Note: the PDK is modified. The flow below ran on IHP SG13G2 with a modified .lib file, in which the cells' delays, pin capacitances and power were randomly rescaled. The results are therefore not those of the original IHP SG13G2. The other PDK files (.lef, .gds, wire RC) are unchanged.

`config.mk`:
```
export PLATFORM = ihp-sg13g2
export DESIGN_NAME = mem_port_arbiter
export DESIGN_NICKNAME = d
export VERILOG_FILES = /design/src/rtl/mem_port_arbiter.sv
export SDC_FILE = /design/constraint.sdc
export NUM_CORES = 1
export LEC_CHECK = 0
export ABC_CLOCK_PERIOD_IN_PS = 1000
export BUFFER_PORTS_ARGS = -buffer_cell sg13g2_buf_2
export CORE_UTILIZATION = 27
export DETAILED_ROUTE_END_ITERATION = 7
export LIB_FILES = /design/modified/sg13g2_stdcell_typ_1p20V_25C.lib
export PLACE_DENSITY_LB_ADDON = 0.2
export SLEW_MARGIN = 25
export SYNTH_ARGS = -nofsm -noshare
export SYNTH_HDL_FRONTEND = slang
export SYNTH_SLANG_ARGS = --single-unit
```
`constraint.sdc`:
```
create_clock -name clk -period 1 [get_ports clk]
set_input_delay 0.1 -clock clk [delete_from_list [all_inputs] [get_ports clk]]
set_output_delay 0.1 -clock clk [all_outputs]
set_load 0.005 [all_outputs]
```
`src/rtl/mem_port_arbiter.sv`:
```
// mem_port_arbiter: shares one single-ported memory between instruction fetch (im side)
// and load/store (dm side). Each access occupies the memory for MEM_LAT cycles; the
// completion cycle doubles as the next issue opportunity.
// Optional build macro: ARB_RR_EN selects round-robin arbitration instead of the
// default fixed priority (DM over IF).
module mem_port_arbiter #(
  parameter int ADDR_W  = 32,
  parameter int DATA_W  = 32,
  parameter int MEM_LAT = 2
) (
  input  logic                clk,
  input  logic                rst,
  input  logic                if_req,
  input  logic [ADDR_W-1:0]   if_addr,
  output logic [DATA_W-1:0]   if_rdata,
  output logic                if_valid,
  input  logic                dm_req,
  input  logic [ADDR_W-1:0]   dm_addr,
  input  logic [DATA_W-1:0]   dm_wdata,
  input  logic [DATA_W/8-1:0] dm_web,
  output logic [DATA_W-1:0]   dm_rdata,
  output logic                dm_valid,
  output logic                mem_en,
  output logic [ADDR_W-1:0]   mem_addr,
  output logic [DATA_W-1:0]   mem_wdata,
  output logic [DATA_W/8-1:0] mem_web,
  input  logic [DATA_W-1:0]   mem_rdata,
  output logic                stall_if,
  output logic                stall_mem
);

  localparam int CNT_W = $clog2(MEM_LAT + 1);

  typedef enum logic [1:0] {IDLE, BUSY_IF, BUSY_DM} state_t;

  state_t           state;
  logic [CNT_W-1:0] cnt;

  logic done;
  logic if_done;
  logic dm_done;
  logic can_issue;
  logic if_eff;
  logic dm_eff;
  logic grant_if;
  logic grant_dm;

`ifdef ARB_RR_EN
  logic last_dm;  // 1 when the most recent grant went to DM, 0 for IF
`endif

  // Completion detection, request qualification and arbitration for this cycle.
  // Issue is gated with rst so mem_en/mem_web drop asynchronously on reset even
  // while a request is still being held by the pipeline.
  always_comb begin
    done      = (state != IDLE) && (cnt == CNT_W'(1));
    if_done   = done && (state == BUSY_IF);
    dm_done   = done && (state == BUSY_DM);
    can_issue = !rst && ((state == IDLE) || done);
    // a requester's req in its own completion cycle still refers to that access
    if_eff    = if_req && !if_done;
    dm_eff    = dm_req && !dm_done;
`ifdef ARB_RR_EN
    grant_dm  = can_issue && dm_eff && (!if_eff || !last_dm);
`else
    grant_dm  = can_issue && dm_eff;
`endif
    grant_if  = can_issue && if_eff && !grant_dm;
  end

  // Memory-side and CPU-side outputs; all combinational from the current state.
  always_comb begin
    mem_en    = grant_if || grant_dm;
    mem_addr  = grant_dm ? dm_addr : if_addr;
    mem_wdata = dm_wdata;
    mem_web   = grant_dm ? dm_web : '0;
    if_valid  = if_done && !rst;
    dm_valid  = dm_done && !rst;
    if_rdata  = mem_rdata;
    dm_rdata  = mem_rdata;
    stall_if  = !rst && if_req && !if_valid;
    stall_mem = !rst && dm_req && !dm_valid;
  end

  // Access sequencer: load latency counter on issue, count down while busy.
  always_ff @(posedge clk or posedge rst) begin
    if (rst) begin
      state <= IDLE;
      cnt   <= '0;
    end else if (grant_dm) begin
      state <= BUSY_DM;
      cnt   <= CNT_W'(MEM_LAT);
    end else if (grant_if) begin
      state <= BUSY_IF;
      cnt   <= CNT_W'(MEM_LAT);
    end else if (done) begin
      state <= IDLE;
      cnt   <= '0;
    end else if (state != IDLE) begin
      cnt   <= cnt - CNT_W'(1);
    end
  end

`ifdef ARB_RR_EN
  // Remember the last winner so a simultaneous request alternates.
  always_ff @(posedge clk or posedge rst) begin
    if (rst) begin
      last_dm <= 1'b0;
    end else if (grant_dm) begin
      last_dm <= 1'b1;
    end else if (grant_if) begin
      last_dm <= 1'b0;
    end
  end
`endif

endmodule

```
`ihp-sg13g2_excerpts/config.mk`:
```
# Excerpt of ihp-sg13g2/config.mk
# The design's config.mk overrides what is set with ?=.
export DONT_USE_CELLS += \
sg13g2_lgcp_1 \
sg13g2_sighold \
sg13g2_slgcp_1 \
sg13g2_dfrbp_2
export IO_PLACER_V ?= Metal2
export IO_PLACER_H ?= Metal3
export MIN_ROUTING_LAYER    ?= Metal2
export MAX_ROUTING_LAYER    ?= Metal5
```
`ihp-sg13g2_excerpts/tech.lef`:
```
# Excerpt of ihp-sg13g2/lef/sg13g2_tech.lef
LAYER Metal2
  TYPE ROUTING ;
  DIRECTION VERTICAL ;
  PITCH 0.48 ;
  WIDTH 0.20 ;
END Metal2
LAYER Metal3
  TYPE ROUTING ;
  DIRECTION HORIZONTAL ;
  PITCH 0.42 ;
  WIDTH 0.20 ;
END Metal3
LAYER Metal4
  TYPE ROUTING ;
  DIRECTION VERTICAL ;
  PITCH 0.48 ;
  WIDTH 0.20 ;
END Metal4
LAYER Metal5
  TYPE ROUTING ;
  DIRECTION HORIZONTAL ;
  PITCH 0.42 ;
  WIDTH 0.20 ;
END Metal5
# Excerpt of ihp-sg13g2/lef/sg13g2_stdcell.lef
SITE CoreSite
  CLASS CORE ;
  SIZE 0.48 BY 3.78 ;
END CoreSite
```
`ihp-sg13g2_excerpts/setRC.tcl`:
```
# Excerpt of ihp-sg13g2/setRC.tcl
# Resistance in kohm and capacitance in pF, per um of wire. Final timing uses extracted values instead.
set_layer_rc -layer Metal2 -resistance 2.53519E-03 -capacitance 1.69121E-04
set_layer_rc -layer Metal3 -resistance 1.54329E-03 -capacitance 1.82832E-04
set_layer_rc -layer Metal4 -resistance 6.31424E-04 -capacitance 1.66454E-04
set_layer_rc -layer Metal5 -resistance 6.84051E-04 -capacitance 8.57431E-05
set_wire_rc -signal -resistance 2.07259E-03 -capacitance 1.73072E-04
set_wire_rc -clock -resistance 2.48603E-03 -capacitance 1.44812E-04
```
`ihp-sg13g2_excerpts/modified/cells.lib`:
```
/* modified .lib (not the original values) */
/* An excerpt, not the whole library; the values are the modified ones that the flow read. It holds,
   for a selection of cell families, the type with the most instances after synthesis of the first
   run. Some cells of the worst setup path after synthesis of the first run are included. Delay
   tables are given for some arcs of that path, cut to the rows and columns near its slews and
   loads. Where several tables fit an arc's edges, the slowest sets its delay; tables that set no
   delay on this path are left out. The other tables are samples, cut to their first index points.
   Everything else is left out. */
/* /design/modified/sg13g2_stdcell_typ_1p20V_25C.lib (modified) */
library (sg13g2_stdcell_typ_1p20V_25C) {
  delay_model : table_lookup;
  capacitive_load_unit (1,pf);
  leakage_power_unit : "1pW";
  time_unit : "1ns";
  voltage_unit : "1V";
  nom_voltage : 1.2;
  power_lut_template (POWER_7x7ds1) {
    variable_1 : input_transition_time;
    variable_2 : total_output_net_capacitance;
  }
  lu_table_template (TIMING_DELAY_7x7ds1) {
    variable_1 : input_net_transition;
    variable_2 : total_output_net_capacitance;
  }
  power_lut_template (passive_POWER_7x1ds1) {
    variable_1 : input_transition_time;
  }
  cell (sg13g2_a21oi_1) {
    area : 9.072;
    cell_leakage_power : 170.571;
    pin (Y) {
      direction : "output";
      function : "!((A1*A2)+B1)";
    }
    pin (A1) {
      direction : "input";
      capacitance : 0.00322489;
      rise_capacitance : 0.00319493;
      fall_capacitance : 0.00325485;
    }
    pin (A2) {
      direction : "input";
      capacitance : 0.00326295;
      rise_capacitance : 0.00331253;
      fall_capacitance : 0.00321338;
    }
    pin (B1) {
      direction : "input";
      capacitance : 0.00307977;
      rise_capacitance : 0.00315522;
      fall_capacitance : 0.00300434;
    }
  }
  cell (sg13g2_a21oi_2) {
    area : 14.5152;
    pin (Y) {
      direction : "output";
      function : "!((A1*A2)+B1)";
      timing () {
        related_pin : "A2";
        timing_sense : negative_unate;
        timing_type : combinational;
        cell_fall (TIMING_DELAY_7x7ds1) {
          index_1 ("0.0186, 0.0966");
          index_2 ("0.001, 0.0468");
          values ( \
            "0.0329873, 0.111719", \
            "0.0556474, 0.142003" \
          );
        }
      }
    }
    pin (A1) {
      direction : "input";
      capacitance : 0.00621995;
      rise_capacitance : 0.00616118;
      fall_capacitance : 0.00627872;
    }
    pin (A2) {
      direction : "input";
      capacitance : 0.0065059;
      rise_capacitance : 0.00660336;
      fall_capacitance : 0.00640844;
    }
    pin (B1) {
      direction : "input";
      capacitance : 0.00603492;
      rise_capacitance : 0.00618637;
      fall_capacitance : 0.00588346;
    }
  }
  cell (sg13g2_and2_1) {
    area : 9.072;
    cell_leakage_power : 261.459;
    pin (X) {
      direction : "output";
      function : "(A*B)";
      timing () {
        related_pin : "A";
        timing_sense : positive_unate;
        timing_type : combinational;
        cell_rise (TIMING_DELAY_7x7ds1) {
          index_1 ("0.0186, 0.0966, 0.174");
          index_2 ("0.001, 0.0234");
          values ( \
            "0.0616567, 0.125626", \
            "0.0915931, 0.156468", \
            "0.111238, 0.176881" \
          );
        }
      }
    }
    pin (A) {
      direction : "input";
      capacitance : 0.00231373;
      rise_capacitance : 0.00231538;
      fall_capacitance : 0.00231207;
    }
    pin (B) {
      direction : "input";
      capacitance : 0.00230787;
      rise_capacitance : 0.00235644;
      fall_capacitance : 0.00225929;
    }
  }
  cell (sg13g2_buf_1) {
    area : 7.2576;
    cell_leakage_power : 205.19;
    pin (X) {
      direction : "output";
      function : "A";
      internal_power () {
        related_pin : "A";
        rise_power (POWER_7x7ds1) {
          index_1 ("0.0186, 0.0966");
          index_2 ("0.001, 0.0234");
          values ( \
            "0.00834305, 0.00894165", \
            "0.00794685, 0.0084375" \
          );
        }
      }
    }
    pin (A) {
      direction : "input";
      capacitance : 0.00178808;
      rise_capacitance : 0.00181126;
      fall_capacitance : 0.0017649;
    }
  }
  cell (sg13g2_buf_16) {
    area : 45.36;
    pin (X) {
      direction : "output";
      function : "A";
      timing () {
        related_pin : "A";
        timing_sense : positive_unate;
        timing_type : combinational;
        cell_rise (TIMING_DELAY_7x7ds1) {
          index_1 ("0.0186, 0.0966");
          index_2 ("0.001, 0.3744");
          values ( \
            "0.057089, 0.132541", \
            "0.0954822, 0.172152" \
          );
        }
      }
    }
    pin (A) {
      direction : "input";
      capacitance : 0.0134694;
      rise_capacitance : 0.0136953;
      fall_capacitance : 0.0132436;
    }
  }
  cell (sg13g2_dfrbpq_1) {
    area : 48.9888;
    cell_leakage_power : 515.621;
    pin (Q) {
      direction : "output";
      function : "IQ";
      timing () {
        related_pin : "CLK";
        timing_sense : non_unate;
        timing_type : rising_edge;
        cell_rise (TIMING_DELAY_7x7ds1) {
          index_1 ("0.0186, 0.0966");
          index_2 ("0.001, 0.0234");
          values ( \
            "0.142244, 0.201616", \
            "0.176434, 0.236329" \
          );
        }
      }
    }
    pin (CLK) {
      direction : "input";
      capacitance : 0.00227114;
      rise_capacitance : 0.00243487;
      fall_capacitance : 0.00208012;
      internal_power () {
        rise_power (passive_POWER_7x1ds1) {
          index_1 ("0.0186, 0.0966, 0.174");
          values ( \
            "0.00994212, 0.00959445, 0.00961821" \
          );
        }
      }
    }
    pin (D) {
      direction : "input";
      capacitance : 0.00116409;
      rise_capacitance : 0.00115581;
      fall_capacitance : 0.00117237;
    }
    pin (RESET_B) {
      direction : "input";
      capacitance : 0.00417106;
      rise_capacitance : 0.0041792;
      fall_capacitance : 0.00416427;
    }
    ff (IQ,IQN) {
      clear : "RESET_B'";
      clocked_on : "CLK";
      next_state : "D";
    }
  }
  cell (sg13g2_inv_1) {
    area : 5.4432;
    cell_leakage_power : 114.666;
    pin (Y) {
      direction : "output";
      function : "!(A)";
      timing () {
        related_pin : "A";
        timing_sense : negative_unate;
        timing_type : combinational;
        cell_rise (TIMING_DELAY_7x7ds1) {
          index_1 ("0.0186, 0.0966, 0.174");
          index_2 ("0.001, 0.0234, 0.039");
          values ( \
            "0.0240607, 0.0993294, 0.14992", \
            "0.0466051, 0.149033, 0.20164", \
            "0.0578674, 0.188405, 0.247147" \
          );
        }
      }
    }
    pin (A) {
      direction : "input";
      capacitance : 0.00295347;
      rise_capacitance : 0.00300678;
      fall_capacitance : 0.00290018;
    }
  }
  cell (sg13g2_mux2_1) {
    area : 18.144;
    cell_leakage_power : 248.802;
    pin (X) {
      direction : "output";
      function : "(!S*A0)+(S*A1)";
      timing () {
        related_pin : "S";
        timing_sense : negative_unate;
        timing_type : combinational;
        when : "(A0 * !A1)";
        cell_fall (TIMING_DELAY_7x7ds1) {
          index_1 ("0.0186, 0.0966");
          index_2 ("0.001, 0.0234");
          values ( \
            "0.0956388, 0.141232", \
            "0.118674, 0.164218" \
          );
        }
      }
      internal_power () {
        related_pin : "S";
        rise_power (POWER_7x7ds1) {
          index_1 ("0.0186, 0.0966");
          index_2 ("0.001, 0.0234");
          values ( \
            "0.0154305, 0.0160775", \
            "0.0152752, 0.0158894" \
          );
        }
      }
    }
    pin (A0) {
      direction : "input";
      capacitance : 0.00283616;
      rise_capacitance : 0.00287947;
      fall_capacitance : 0.00279284;
    }
    pin (A1) {
      direction : "input";
      capacitance : 0.0029423;
      rise_capacitance : 0.00298544;
      fall_capacitance : 0.00289917;
    }
    pin (S) {
      direction : "input";
      capacitance : 0.00515132;
      rise_capacitance : 0.00519852;
      fall_capacitance : 0.00510411;
    }
  }
  cell (sg13g2_nand2b_1) {
    area : 9.072;
    cell_leakage_power : 249.519;
    pin (Y) {
      direction : "output";
      function : "!(!A_N*B)";
      timing () {
        related_pin : "A_N";
        timing_sense : positive_unate;
        timing_type : combinational;
        cell_rise (TIMING_DELAY_7x7ds1) {
          index_1 ("0.0186, 0.0966, 0.174");
          index_2 ("0.001, 0.0234, 0.039");
          values ( \
            "0.0338584, 0.0764159, 0.104705", \
            "0.0555367, 0.0984653, 0.126875", \
            "0.0692087, 0.11253, 0.140895" \
          );
        }
      }
    }
    pin (A_N) {
      direction : "input";
      capacitance : 0.00215249;
      rise_capacitance : 0.00218122;
      fall_capacitance : 0.00212377;
    }
    pin (B) {
      direction : "input";
      capacitance : 0.00290436;
      rise_capacitance : 0.00301796;
      fall_capacitance : 0.00279076;
    }
  }
  cell (sg13g2_nor2_1) {
    area : 7.2576;
    cell_leakage_power : 107.801;
    pin (Y) {
      direction : "output";
      function : "!(A+B)";
    }
    pin (A) {
      direction : "input";
      capacitance : 0.00279743;
      rise_capacitance : 0.00277121;
      fall_capacitance : 0.00282365;
    }
    pin (B) {
      direction : "input";
      capacitance : 0.00268554;
      rise_capacitance : 0.00275335;
      fall_capacitance : 0.00261771;
    }
  }
  cell (sg13g2_nor2_2) {
    area : 10.8864;
    pin (Y) {
      direction : "output";
      function : "!(A+B)";
      timing () {
        related_pin : "B";
        timing_sense : negative_unate;
        timing_type : combinational;
        cell_rise (TIMING_DELAY_7x7ds1) {
          index_1 ("0.0186, 0.0966");
          index_2 ("0.001, 0.0234");
          values ( \
            "0.0217426, 0.069522", \
            "0.0361094, 0.0932694" \
          );
        }
      }
    }
    pin (A) {
      direction : "input";
      capacitance : 0.00533905;
      rise_capacitance : 0.00529699;
      fall_capacitance : 0.00538112;
    }
    pin (B) {
      direction : "input";
      capacitance : 0.00515597;
      rise_capacitance : 0.00529103;
      fall_capacitance : 0.00502091;
    }
  }
  cell (sg13g2_nor2b_2) {
    area : 12.7008;
    pin (Y) {
      direction : "output";
      function : "!(A+!B_N)";
      timing () {
        related_pin : "B_N";
        timing_sense : positive_unate;
        timing_type : combinational;
        cell_rise (TIMING_DELAY_7x7ds1) {
          index_1 ("0.0186, 0.0966");
          index_2 ("0.001, 0.0468");
          values ( \
            "0.0549901, 0.149787", \
            "0.0816088, 0.176489" \
          );
        }
      }
    }
    pin (A) {
      direction : "input";
      capacitance : 0.00521792;
      rise_capacitance : 0.00536174;
      fall_capacitance : 0.0050741;
    }
    pin (B_N) {
      direction : "input";
      capacitance : 0.00246603;
      rise_capacitance : 0.00250702;
      fall_capacitance : 0.00242505;
    }
  }
  cell (sg13g2_o21ai_1) {
    area : 9.072;
    cell_leakage_power : 258.346;
    pin (Y) {
      direction : "output";
      function : "!((A1+A2)*B1)";
      timing () {
        related_pin : "A1";
        timing_sense : negative_unate;
        timing_type : combinational;
        cell_rise (TIMING_DELAY_7x7ds1) {
          index_1 ("0.0186, 0.0966, 0.174");
          index_2 ("0.001, 0.0234");
          values ( \
            "0.0634994, 0.212446", \
            "0.0905809, 0.24323", \
            "0.10819, 0.269577" \
          );
        }
      }
    }
    pin (A1) {
      direction : "input";
      capacitance : 0.0032704;
      rise_capacitance : 0.00336025;
      fall_capacitance : 0.00318055;
    }
    pin (A2) {
      direction : "input";
      capacitance : 0.00324038;
      rise_capacitance : 0.00342171;
      fall_capacitance : 0.00305905;
    }
    pin (B1) {
      direction : "input";
      capacitance : 0.00311334;
      rise_capacitance : 0.00320063;
      fall_capacitance : 0.00302605;
    }
  }
}
```
# results with the modified .lib
---- Word level (Yosys, flattened, before mapping) ----
Index checks and enable logic that the tools add are counted.
W data, S select, Z words.
storage, ports and cells
  register bits after elaboration ......... 4
  bits in latches ......................... 0
  memory bits (writable) .................. 0
  memory bits (read-only) ................. 0
  bits of input ports ..................... 136
  output and inout bits ................... 137
  logic and storage cells ................. 42
  memories kept ........................... 0
cells by class
  $add $sub $neg .......................... 1
  multiply operators ...................... 0
  div/mod/pow operators ................... 0
  order comparisons ....................... 0
  equality and inequality tests ........... 3
  shift-type cells ........................ 0
  mux-type cells .......................... 9
  bitwise gates (word level) .............. 0
  reduce and logical (&&, ||, !) cells .... 27
operators by type and width
  cell                   number
  $mux W32               1
  $logic_and A1 B1 Y1    15
  $mux W2                7
  $logic_not A1 Y1       6
  $eq A2 B1 Y1 const B   2
  $mux W4                1
  $reduce_bool A4 Y1     1
  $reduce_bool A3 Y1     1
  $eq A2 B2 Y1 const B   1
  $logic_not A2 Y1       1
  $logic_or A1 B1 Y1     2
  $reduce_bool A2 Y1     1
  $sub A2 B1 Y2 const B  1

---- Depth between registers and ports, before layout ----
Gate-level depths: netlist of the first run.
  depth in word-level cells ............... 10
  mapped depth ............................ 6
  depth with buffers taken out ............ 5

---- Worst setup path after synthesis of the first run ----
Ideal clock, no wire load.
  path kind ............................... register to output
  start point ............................. register cnt[0]
  end point ............................... output port mem_addr[10]
  arrival time ............................ 636 ps
  required time ........................... 900 ps
  path slack .............................. 264 ps
  cell stages (with the launch flop) ...... 7
  path buffers ............................ 2
  path through ............................ dfrbpq_1 > nor2b_2 > a21oi_2 > nor2_2 > buf_16 > buf_16 > mux2_1
on the way
  longest elaborated chain between the ends .. 7
  elaborated cells on any way between the ends .. 9
  those cells by class .................... 1 x eq/ne; 1 x mux; 7 x reduce/logical
ends and longest elaborated chain
  element                  RTL line  text
  from (decl)              37        logic [CNT_W-1:0] cnt;
  from (signal assigned)   92        cnt <= CNT_W'(MEM_LAT);
  from (signal assigned)   95        cnt <= CNT_W'(MEM_LAT);
  from (signal assigned)   100       cnt <= cnt - CNT_W'(1);
  $eq A2 B1 Y1 (*)         56        done = (state != IDLE) && (cnt == CNT_W'(1));
  $logic_and A1 B1 Y1 (*)  56
  $logic_and A1 B1 Y1      58        dm_done = done && (state == BUSY_DM);
  $logic_not A1 Y1         62        dm_eff = dm_req && !dm_done;
  $logic_and A1 B1 Y1      62
  $logic_and A1 B1 Y1 (*)  66        grant_dm = can_issue && dm_eff;
  $mux W32 (*)             74        mem_addr = grant_dm ? dm_addr : if_addr;
  to (decl)                24        output logic [ADDR_W-1:0] mem_addr,
Mark *: on every way between the ends. The rest lies on a longest branch, timed or not.

---- Worst setup path after layout of the first run ----
  start point ............................. register cnt[0]
  end point ............................... output port mem_addr[1]
The elaborated chain is that of the path after synthesis.

---- The excerpt's cells in the synthesized netlist of the first run ----
instances and area
  cell type                     number  area of all instances (um2)
  buf_1                         96      696.7
  mux2_1                        26      471.7
  and2_1                        7       63.5
  dfrbpq_1                      4       196.0
  buf_16                        4       181.4
  nand2b_1                      4       36.3
  a21oi_1                       3       27.2
  nor2_1                        3       21.8
  nor2_2                        2       21.8
  inv_1                         2       10.9
  a21oi_2                       1       14.5
  nor2b_2                       1       12.7
  o21ai_1                       1       9.1
  types not in the excerpt (7)  15      212.3
  total                         169     1975.9

---- Cell delays on the worst setup path before layout of the first run ----
Ideal clock, no wire load.
start of the path
  path kind ............................... register to output
  clock arrival at the launching flip-flop .. 0.0000 ns
arc by arc
  cell type  arc     edges       slew at the input (ns)  fanout  output load (pF)  cell delay (ns)  output arrival (ns)
  dfrbpq_1   CLK->Q  rise->rise  0.0000                  4       0.0106            0.1595           0.1595
  nor2b_2    B_N->Y  rise->rise  0.0492                  5       0.0174            0.0993           0.2588
  a21oi_2    A2->Y   rise->fall  0.0642                  1       0.0050            0.0535           0.3123
  nor2_2     B->Y    fall->rise  0.0362                  1       0.0137            0.0533           0.3656
  buf_16     A->X    rise->rise  0.0533                  9       0.0722            0.0887           0.4543
  buf_16     A->X    rise->rise  0.0339                  10      0.0520            0.0749           0.5292
  mux2_1     S->X    rise->fall  0.0280                  1       0.0050            0.1066           0.6358
at the end point
  arrival time ............................ 0.6358 ns
  required time ........................... 0.9000 ns
  path slack .............................. 0.2642 ns

# results with the modified .lib
==> results of run 1 <==
[cell type report]
class / count / area share (%)
inverters: 3 / 0.767
flip-flops and latches: 4 / 8.51
multi-input cells: 62 / 37.5
clock buffers: 3 / 1.84
repair buffers: 120 / 51.4
[power breakdown]
group	internal, mW	total (mW)	switching, mW
Clock	0.159	0.197	0.0384
Sequential	0.307	0.358	0.0518
Combinational	0.840	1.15	0.312
[routing by layer]
metal,GRT usage (%),vias up,wire length (µm)
Metal5,0,-,0
Metal3,12.5,4,3630
Metal2,9.30,490,2670
Metal1,-,496,-
Metal4,0.165,0,5
[state kept, by name (all words and copies together) (netlist names)]
name and count:
state 2, cnt 2
[kinds of logic (layout without fill, tap and decap cells)]
logic type,Yosys count,after routing
buffers and inverters,103,126
muxes,32,32
and+or+nand+nor,23,23
AOI/OAI and AO/OA,7,7
DFF,4,4
[worst min path at each step]
stage | from | endpoint | cells past startpoint
floorplan | if_req | state[0]$_DFFE_PP0P_ | 4
global placement | dm_wdata[12] | mem_wdata[12] | 0
detailed placement | dm_wdata[12] | mem_wdata[12] | 0
CTS | if_req | state[0]$_DFFE_PP0P_ | 5
global route | if_req | state[0]$_DFFE_PP0P_ | 5
finish | if_req | state[0]$_DFFE_PP0P_ | 5
[timing repair]
| action | 4_1_cts | 5_1_grt |
|---|---|---|
| setup buffers | 0 | 2 |
| resized for setup | 8 | 15 |
| endpoints found under the setup margin | 36 | 36 |
| cloned | 0 | 0 |
| pin swaps | 0 | 5 |
[stage by stage]
step	setup slack, ns	instance area (µm²)
final	0.00263	2370
after global routing	-0.0530	2370
after CTS	-0.0264	2230
after detailed placement	0.0424	2160
after global placement	0.0843	2160
after floorplan	0.264	1980
[worst reg2reg max path: stages, from the launching register on]
cell and delay, ns:
dfrbpq_2 0.17, nor2b_2 0.08, buf_2 0.10, a21o_1 0.12
inv_2 0.05, nor2_2 0.06, a21o_1 0.08
[layout by cell type (no fill, tap or decap)]
master    count
a21o_1        2
a21oi_1       3
a21oi_2       1
and2_1        7
and3_1        2
buf_1         2
buf_2       109
buf_4         3
buf_8         9
dfrbpq_1      1
dfrbpq_2      3
inv_1         2
inv_2         1
mux2_1       26
mux2_2        6
nand2_1       1
nand2b_1      4
nand3_1       1
nor2_1        2
nor2_2        3
nor2b_1       2
nor2b_2       1
o21ai_1       1
==> impl_metrics.csv, run 1 <==
group,metric,value,unit
routing,vias,990,
setup_path,crit_path_start,"cnt[0]$_DFFE_PP0P_",
place,gp_congestion,0.604,
clock_network,clockBufferDepth,2,
routing,routedWlPerCell,32.8,µm
power_and_ir_drop,leakage,422,nW
setup_path,endpoint,"mem_addr[1]",
clock_network,cts.clk_slew.worst_paths,0.03,ns
routing,drtIter0Drc,43,
clock_network,cts_num_sinks,4,
sta,tns,0,ns
clock_network,h-tree-depth,1,
sta,finClkSkew,0.00287,ns
clock_network,cts_buffers,3,
logic_synthesis,synth_flop_cell,"dfrbpq_1",
run_status,status,"finished clean",
min_path,hold_path.class,"in2reg",
logic_synthesis,synth-simple-area-share,10.9,%
place,io_buffers,112,
sta,max-slew-margin-rel,93.0,%
setup_path,crit_top_cell,"buf_8",
finish,final-seq-area,201,µm²
die,die_area,0.0145,mm²
setup_path,r2r_cells,6,
setup_path,path_buf_inv,2,
logic_synthesis,synth_xor_area_share,0,%
finish,nets,330,
logic_synthesis,synthCells,169,
setup_path,path_cells,"nor2b_2 > a21oi_2 > nor2_2 > buf_8 > mux2_2 > buf_8",
place,dp.cells,187,
logic_synthesis,muxShareOfSynthArea,29.9,%
logic_synthesis,synth_seq_cells,4,
logic_synthesis,yosysWarnings,1,
die,taps,0,
logic_synthesis,synth_comb_area_leader,"buffers and inverters",
finish,area_delta_synth_final,19.7,%
global_routing,grt_max_degree,9,
setup_path,critPathArrivalTime,0.90,ns
die,coreArea,0.00707,mm²
die,num_io_pins,273,
logic_synthesis,yosysTopAreaCellShare,35.3,%
die,fp.dieH,121,µm
sta,fmax,1.00,GHz
setup_path,r2r-start,"cnt[0]$_DFFE_PP0P_",
setup_path,cpPeakStageDelay,0.17,ns
routing,wl,6300,µm
place,hpwl,5480,µm
die,die_x,121,µm
finish,multi_input_area,887,µm²
global_routing,grt_pass1_wl,8600,µm
setup_path,r2r_slack,0.24,ns
global_routing,grt_use_total,5.61,%
setup_path,critical_path_class,"reg2out",
routing,routed_via_density,5.16,
setup_path,rr_endpoint,"cnt[0]$_DFFE_PP0P_",
sta,rsz0062_at_grt,"true",
clock_network,cts-hold-fix-buffers,0,
sta,layout_min_cycle_time,0.997,ns
finish,fillCellCount,476,
logic_synthesis,yosys-top-cells-area,"buf_1 (35%), mux2_1 (24%), dfrbpq_1 (9.9%), buf_16 (9.2%), mux2_2 (6.1%)",
sta,setup_violations,0,
power_and_ir_drop,total_power,1.71,mW
finish,fin_cells,192,
power_and_ir_drop,peakVddDrop,5.21,mV
logic_synthesis,synth_common_cells,"buf_1 (96), mux2_1 (26), and2_1 (7), mux2_2 (6)",
logic_synthesis,synth_area_per_cell,11.7,µm²
global_routing,overflow,0,
power_and_ir_drop,p_per_area,722,mW/mm²
sta,hold_violations,0,
setup_path,cp-end-kind,"output port",
setup_path,cp.depth,6,
sta,final_max_slew_viol_count,0,
logic_synthesis,synth_nets,305,
routing,drc_errors,0,
clock_network,clkLatencyLatePin,0.15,ns
sta,drv_fanout,0,
sta,tightestPinTransition,0.175,ns
routing,postRouteAntennaNets,0,
clock_network,tritoncts,"done",
sta,timing.hold.ws,0.173,ns
logic_synthesis,yosysMostFrequentCell,"buf_1",
finish,post-route-util,33.5,%
global_routing,first_global_vias,1175,
setup_path,crit_family,"simple AND/OR/NAND/NOR gates",
logic_synthesis,synth_compound_area_share,3.86,%
die,initial_core_util,28.0,%
setup_path,cp_max_fo,7,
run,cap_violations,0,
logic_synthesis,synth.distinct_cells,20,
clock_network,ctsRootBufferMaster,"buf_4",
logic_synthesis,synth_top_area_cell,"buf_1",
logic_synthesis,synth_seq_area_share,9.92,%
sta,period_share,99.7,%
global_routing,antenna_found_initial,0,
setup_path,crit_slowest_cell,"dfrbpq_2",
finish,diodes,0,
die,rows,22,
finish,drive_above_1_share,70.8,%
logic_synthesis,synth_area,0.00198,mm²
setup_path,cp-start-kind,"register",
routing,firstDrtPassIters,3,
setup_path,critPathRequiredTime,0.90,ns
No activity file was read; power rests on OpenSTA's default activity.
==> run 2, diff against run 1 <==
--- a/config.mk
+++ b/config.mk
@@ -6,12 +6,13 @@
 export NUM_CORES = 1
 export LEC_CHECK = 0
 export ABC_CLOCK_PERIOD_IN_PS = 1000
-export BUFFER_PORTS_ARGS = -buffer_cell sg13g2_buf_2
-export CORE_UTILIZATION = 27
+export CORE_UTILIZATION = 35
 export DETAILED_ROUTE_END_ITERATION = 7
+export DONT_BUFFER_PORTS = 1
 export LIB_FILES = /design/modified/sg13g2_stdcell_typ_1p20V_25C.lib
 export PLACE_DENSITY_LB_ADDON = 0.2
 export SLEW_MARGIN = 25
 export SYNTH_ARGS = -nofsm -noshare
 export SYNTH_HDL_FRONTEND = slang
 export SYNTH_SLANG_ARGS = --single-unit
+export TNS_END_PERCENT = 50
# results with the modified .lib
==> run 2 against run 1 <==
Effect of this change:
- via count is 28% lower
- register-to-register slack worse by 0.03 ns
- routed wire length is 6.9% lower
- largest cell class is now multi-input combinational cells
==> impl_metrics.csv, run 2 (synthesis gave the netlist of run 1 again) <==
group,metric,value,unit
sta,fmax,1.07,GHz
setup_path,r2r_slack,0.21,ns
setup_path,cp-end-kind,"output port",
global_routing,first_global_vias,803,
sta,max-slew-margin-rel,93.7,%
power_and_ir_drop,leakage,338,nW
global_routing,grt_use_total,6.18,%
routing,firstDrtPassIters,3,
routing,wl_metal2,2700,µm
clock_network,ctsRootBufferMaster,"buf_4",
min_path,hold_path.class,"in2reg",
finish,top_regs,"cnt (2), state (2)",
setup_path,critPathRequiredTime,0.90,ns
finish,mostFrequentLayoutCell,"mux2_1",
global_routing,antenna_found_initial,0,
routing,drc_errors,0,
clock_network,cts_num_sinks,4,
finish,nets,221,
sta,drv_fanout,0,
sta,rsz0062_at_grt,"true",
sta,layout_min_cycle_time,0.935,ns
setup_path,critical_path_class,"reg2out",
place,pre_cts_ws,0.0621,ns
sta,tns,0,ns
setup_path,cp-start-kind,"register",
clock_network,cts_buffers,3,
setup_path,r2r_cells,6,
routing,routedWlPerCell,70.7,µm
finish,layout_common_cells,"mux2_1 (26), and2_1 (7), mux2_2 (6)",
die,num_io_pins,273,
routing,postRouteAntennaNets,0,
routing,wl,5870,µm
die,taps,0,
sta,hold_violations,0,
clock_network,h-tree-depth,1,
clock_network,tritoncts,"done",
sta,period_share,93.5,%
routing,vias,710,
routing,wl_metal4,17,µm
sta,final_max_slew_viol_count,0,
die,fp.dieH,110,µm
setup_path,rr_endpoint,"cnt[0]$_DFFE_PP0P_",
setup_path,critPathArrivalTime,0.83,ns
place,gp_congestion,0.722,
clock_network,cts.clk_slew.worst_paths,0.03,ns
die,coreArea,0.00534,mm²
power_and_ir_drop,p_per_area,1050,mW/mm²
sta,setup_slack,0.0653,ns
setup_path,endpoint,"mem_addr[28]",
run_status,status,"finished clean",
finish,area_delta_synth_final,-34.9,%
sta,setup_violations,0,
run,cap_violations,0,
setup_path,cp_max_fo,8,
die,die_x,110,µm
global_routing,grt_pass1_wl,7780,µm
place,hpwl,5290,µm
power_and_ir_drop,peakVddDrop,2.95,mV
place,io_buffers,0,
clock_network,clkLatencyLatePin,0.15,ns
routing,routed_via_density,8.55,
die,die_area,0.0121,mm²
finish,diodes,0,
routing,drtIter0Drc,30,
sta,tightestPinTransition,0.157,ns
finish,drive_above_1_share,27.7,%
routing,wl_metal3,3150,µm
global_routing,grt_max_degree,9,
setup_path,crit_path_start,"cnt[0]$_DFFE_PP0P_",
sta,finClkSkew,0.00280,ns
die,initial_core_util,37.0,%
setup_path,r2r-start,"state[1]$_DFFE_PP0P_",
clock_network,clockBufferDepth,2,
global_routing,overflow,0,
die,rows,19,
## run 2: changes by cell type in the layout (fill, tap and decap cells not counted)
| cell | delta |
|---|---|
| dfrbpq_2 | -2 |
| buf_4 | +1 |
| nor2_1 | +1 |
| buf_2 | -105 |
| dfrbpq_1 | +2 |
| nor2_2 | -1 |
| buf_8 | -6 |
| buf_1 | +1 |
## run 2: worst min path at each step
stage | startpoint | end | slack (ns) | cells past startpoint
after floorplan | if_req | state[0]$_DFFE_PP0P_ | 0.24 | 4
after global placement | dm_wdata[1] | mem_wdata[1] | 0.20 | 0
after detailed placement | dm_wdata[1] | mem_wdata[1] | 0.20 | 0
after CTS | if_req | state[0]$_DFFE_PP0P_ | 0.12 | 4
after global routing | if_req | state[0]$_DFFE_PP0P_ | 0.15 | 4
final | if_req | state[0]$_DFFE_PP0P_ | 0.12 | 4
## run 2: repair_timing
action	CTS	global route
endpoints found under the setup margin	23	24
hold endpoints to repair	0	0
setup buffers	1	0
pin swaps	1	1
hold buffers	0	0
gates resized for setup	7	6
gates cloned	0	0
## run 2: cell type report
type                    instances  area [µm²]
multi-input cells              62         884
inverters                       3        18.1
flip-flops and latches          4         198
repair buffers                 11         143
fillers                       384        4060
clock buffers                   3        43.5
## run 2: report_power, final
group          switching (mW)  internal [mW]
Sequential             0.0362          0.299
Clock                  0.0384          0.159
Combinational           0.281          0.533
## run 2: metrics by stage
step	hold WS (ns)	instances	power, mW	area [µm²]	utilization [%]
4_1_cts	0.124	83	1.33	1260	23.7
5_1_grt	0.155	83	1.42	1290	24.1
2_1_floorplan	0.237	169	1.20	1980	-
6_report	0.123	83	1.35	1290	24.1
3_3_place_gp	0.200	79	1.08	1180	22.0
3_5_place_dp	0.200	79	1.07	1180	22.0
## run 2: layer usage
layer / global-route usage, % / vias up / share of wire, %
Metal1: - / 279 / -
Metal2: 12.4 / 420 / 46
Metal3: 12.2 / 11 / 54
Metal4: 0.119 / 0 / 0.29
Metal5: 0 / - / 0
## run 2: critical path, cell delays in order, from the launching register on
cell	delay, ns
dfrbpq_1	0.16
nor2b_2	0.08
a21oi_2	0.05
nor2_2	0.07
buf_8	0.10
buf_2	0.10
mux2_2	0.13
==> run 3, diff against run 2 <==
--- a/config.mk
+++ b/config.mk
@@ -5,7 +5,7 @@
 export SDC_FILE = /design/constraint.sdc
 export NUM_CORES = 1
 export LEC_CHECK = 0
-export ABC_CLOCK_PERIOD_IN_PS = 1000
+export ABC_CLOCK_PERIOD_IN_PS = 950
 export CORE_UTILIZATION = 35
 export DETAILED_ROUTE_END_ITERATION = 7
 export DONT_BUFFER_PORTS = 1
==> constraint.sdc (replaced) <==
create_clock -name clk -period 0.95 [get_ports clk]
set_input_delay 0.095 -clock clk [delete_from_list [all_inputs] [get_ports clk]]
set_output_delay 0.095 -clock clk [all_outputs]
set_load 0.005 [all_outputs]
# results with the modified .lib
==> run 3 against run 2 <==
Effect of this change:
- largest power group unchanged
- non-clock buffer count increased by 11
- routed wire length is 6.8% higher
- final area increased by 19%
- via count up 8.5%
- hold slack got worse by 0.018 ns
- total power up 24%
- register-to-register slack lost 0.03 ns
==> impl_metrics.csv, run 3 (synthesis gave the netlist of run 1 again) <==
group,metric,value,unit
run_status,status,"finished clean",
finish,layout_common_cells,"mux2_1 (26), buf_1 (9), and2_1 (6), mux2_2 (6), buf_2 (5)",
setup_path,critPathArrivalTime,0.84,ns
sta,period_share,98.2,%
place,dpl_cell_area,0.00118,mm²
die,initial_core_util,37.0,%
global_routing,antenna_found_initial,0,
die,num_io_pins,273,
finish,nets,232,
sta,setup_slack,0.0169,ns
power_and_ir_drop,clkPwrFrac,12.4,%
place,io_buffers,0,
sta,drv_fanout,0,
finish,finalInstanceArea,0.00154,mm²
place,gp_congestion,0.718,
global_routing,overflow,0,
routing,routed_via_density,8.19,
sta,setup_violations,0,
finish,final-seq-area,200,µm²
power_and_ir_drop,leakage,330,nW
finish,mostFrequentLayoutCell,"mux2_1",
clock_network,clockBufferDepth,2,
finish,top_regs,"cnt (2), state (2)",
sta,timing.hold.ws,0.105,ns
power_and_ir_drop,seq_power_share,21.8,%
run,cap_violations,0,
sta,layout_min_cycle_time,0.933,ns
setup_path,cp-end-kind,"output port",
die,taps,0,
routing,drc_errors,0,
global_routing,grt_pass1_wl,8290,µm
die,die_area,0.0121,mm²
setup_path,cp-start-kind,"register",
place,pre_cts_ws,0.0363,ns
power_and_ir_drop,p_sw_share,25.0,%
die,fp.dieH,110,µm
sta,tightestPinTransition,0.157,ns
power_and_ir_drop,peakVddDrop,3.72,mV
clock_network,ctsRootBufferMaster,"buf_4",
global_routing,grt_max_degree,9,
die,coreArea,0.00534,mm²
place,hpwl,5380,µm
clock_network,tritoncts,"done",
global_routing,first_global_vias,886,
power_and_ir_drop,internal_power,1.25,mW
clock_network,clkLatencyLatePin,0.15,ns
setup_path,critical_path_class,"reg2out",
clock_network,cts.clk_slew.worst_paths,0.03,ns
sta,fmax,1.07,GHz
routing,wl,6260,µm
setup_path,r2r_cells,6,
routing,firstDrtPassIters,4,
sta,final_max_slew_viol_count,0,
finish,diodes,0,
clock_network,cts_num_sinks,4,
sta,rsz0062_at_grt,"true",
die,rows,19,
routing,postRouteAntennaNets,0,
finish,multi_input_area,889,µm²
min_path,hold_path.class,"in2reg",
routing,routedWlPerCell,66.6,µm
die,die_x,110,µm
routing,drtIter0Drc,46,
sta,hold_violations,0,
clock_network,h-tree-depth,1,
setup_path,cp_max_fo,4,
finish,fin_cells,94,
power_and_ir_drop,p_switching,417,µW
min_path,hold_depth,4,
power_and_ir_drop,p_per_area,1090,mW/mm²
finish,fillCellCount,370,
sta,max-slew-margin-rel,93.8,%
clock_network,cts-hold-fix-buffers,0,
clock_network,cts_buffers,3,
setup_path,critPathRequiredTime,0.85,ns
routing,vias,770,
global_routing,grt_use_total,6.65,%
finish,drive_above_1_share,33.0,%
finish,area_delta_synth_final,-22.2,%
sta,tns,0,ns
place,dp.cells,79,
sta,finClkSkew,0.000153,ns
power_and_ir_drop,p_comb_share,65.8,%
==> run 3: cell count changes in the layout (fill, tap and decap cells not counted), sizes merged <==
| cell | change |
|---|---|
| buf | +11 |
==> run 3: cell type report <==
cell class | instances | share of cell area (%)
Clock buffer | 3 | 2.83
Inverter | 3 | 1.18
Multi-Input combinational cell | 62 | 57.9
Sequential cell | 4 | 13.0
Timing Repair Buffer | 22 | 25.1
==> run 3: through the flow <==
stage	util [%]	power, mW
final	28.8	1.67
after floorplan	-	1.26
after global routing	28.8	1.76
after detailed placement	22.0	1.13
after CTS	27.1	1.57
after global placement	22.0	1.14
==> run 3: final timing paths <==
path	to	slack, ns	from
max	mem_addr[11]	0.02	cnt[0]$_DFFE_PP0P_
min	state[0]$_DFFE_PP0P_	0.11	if_req
min in group asynchronous	state[0]$_DFFE_PP0P_	0.19	rst
min reg2reg	cnt[1]$_DFFE_PP0P_	0.30	cnt[1]$_DFFE_PP0P_
max in group asynchronous	cnt[1]$_DFFE_PP0P_	0.74	rst
max reg2reg	cnt[0]$_DFFE_PP0P_	0.18	cnt[0]$_DFFE_PP0P_
==> run 3: power by group through the flow <==
stage	registers [mW]	clock network [mW]	logic, mW
2_1_floorplan	0.354	0	0.911
3_3_place_gp	0.365	0	0.775
3_5_place_dp	0.364	0	0.770
4_1_cts	0.360	0.212	1.00
5_1_grt	0.375	0.223	1.16
6_report	0.365	0.207	1.10
==> run 3: critical path: stages (launching register included) <==
cell and delay [ns]:
dfrbpq_2 0.16, nor2b_2 0.08, a21oi_2 0.05, nor2_2 0.08, buf_8 0.10, buf_1 0.07, mux2_1 0.13
==> run 3: timing repair <==
action                     in CTS  in global routing
setup buffers                  11                  2
resized for setup              18                 11
gates cloned                    0                  0
pin swaps                       1                  5
setup endpoints to repair      26                 37
==> run 3: metal layers <==
layer / routed length, µm / global-route usage (%)
Metal5: 0 / 0
Metal2: 2970 / 13.9
Metal3: 3240 / 12.7
Metal4: 62 / 0.119
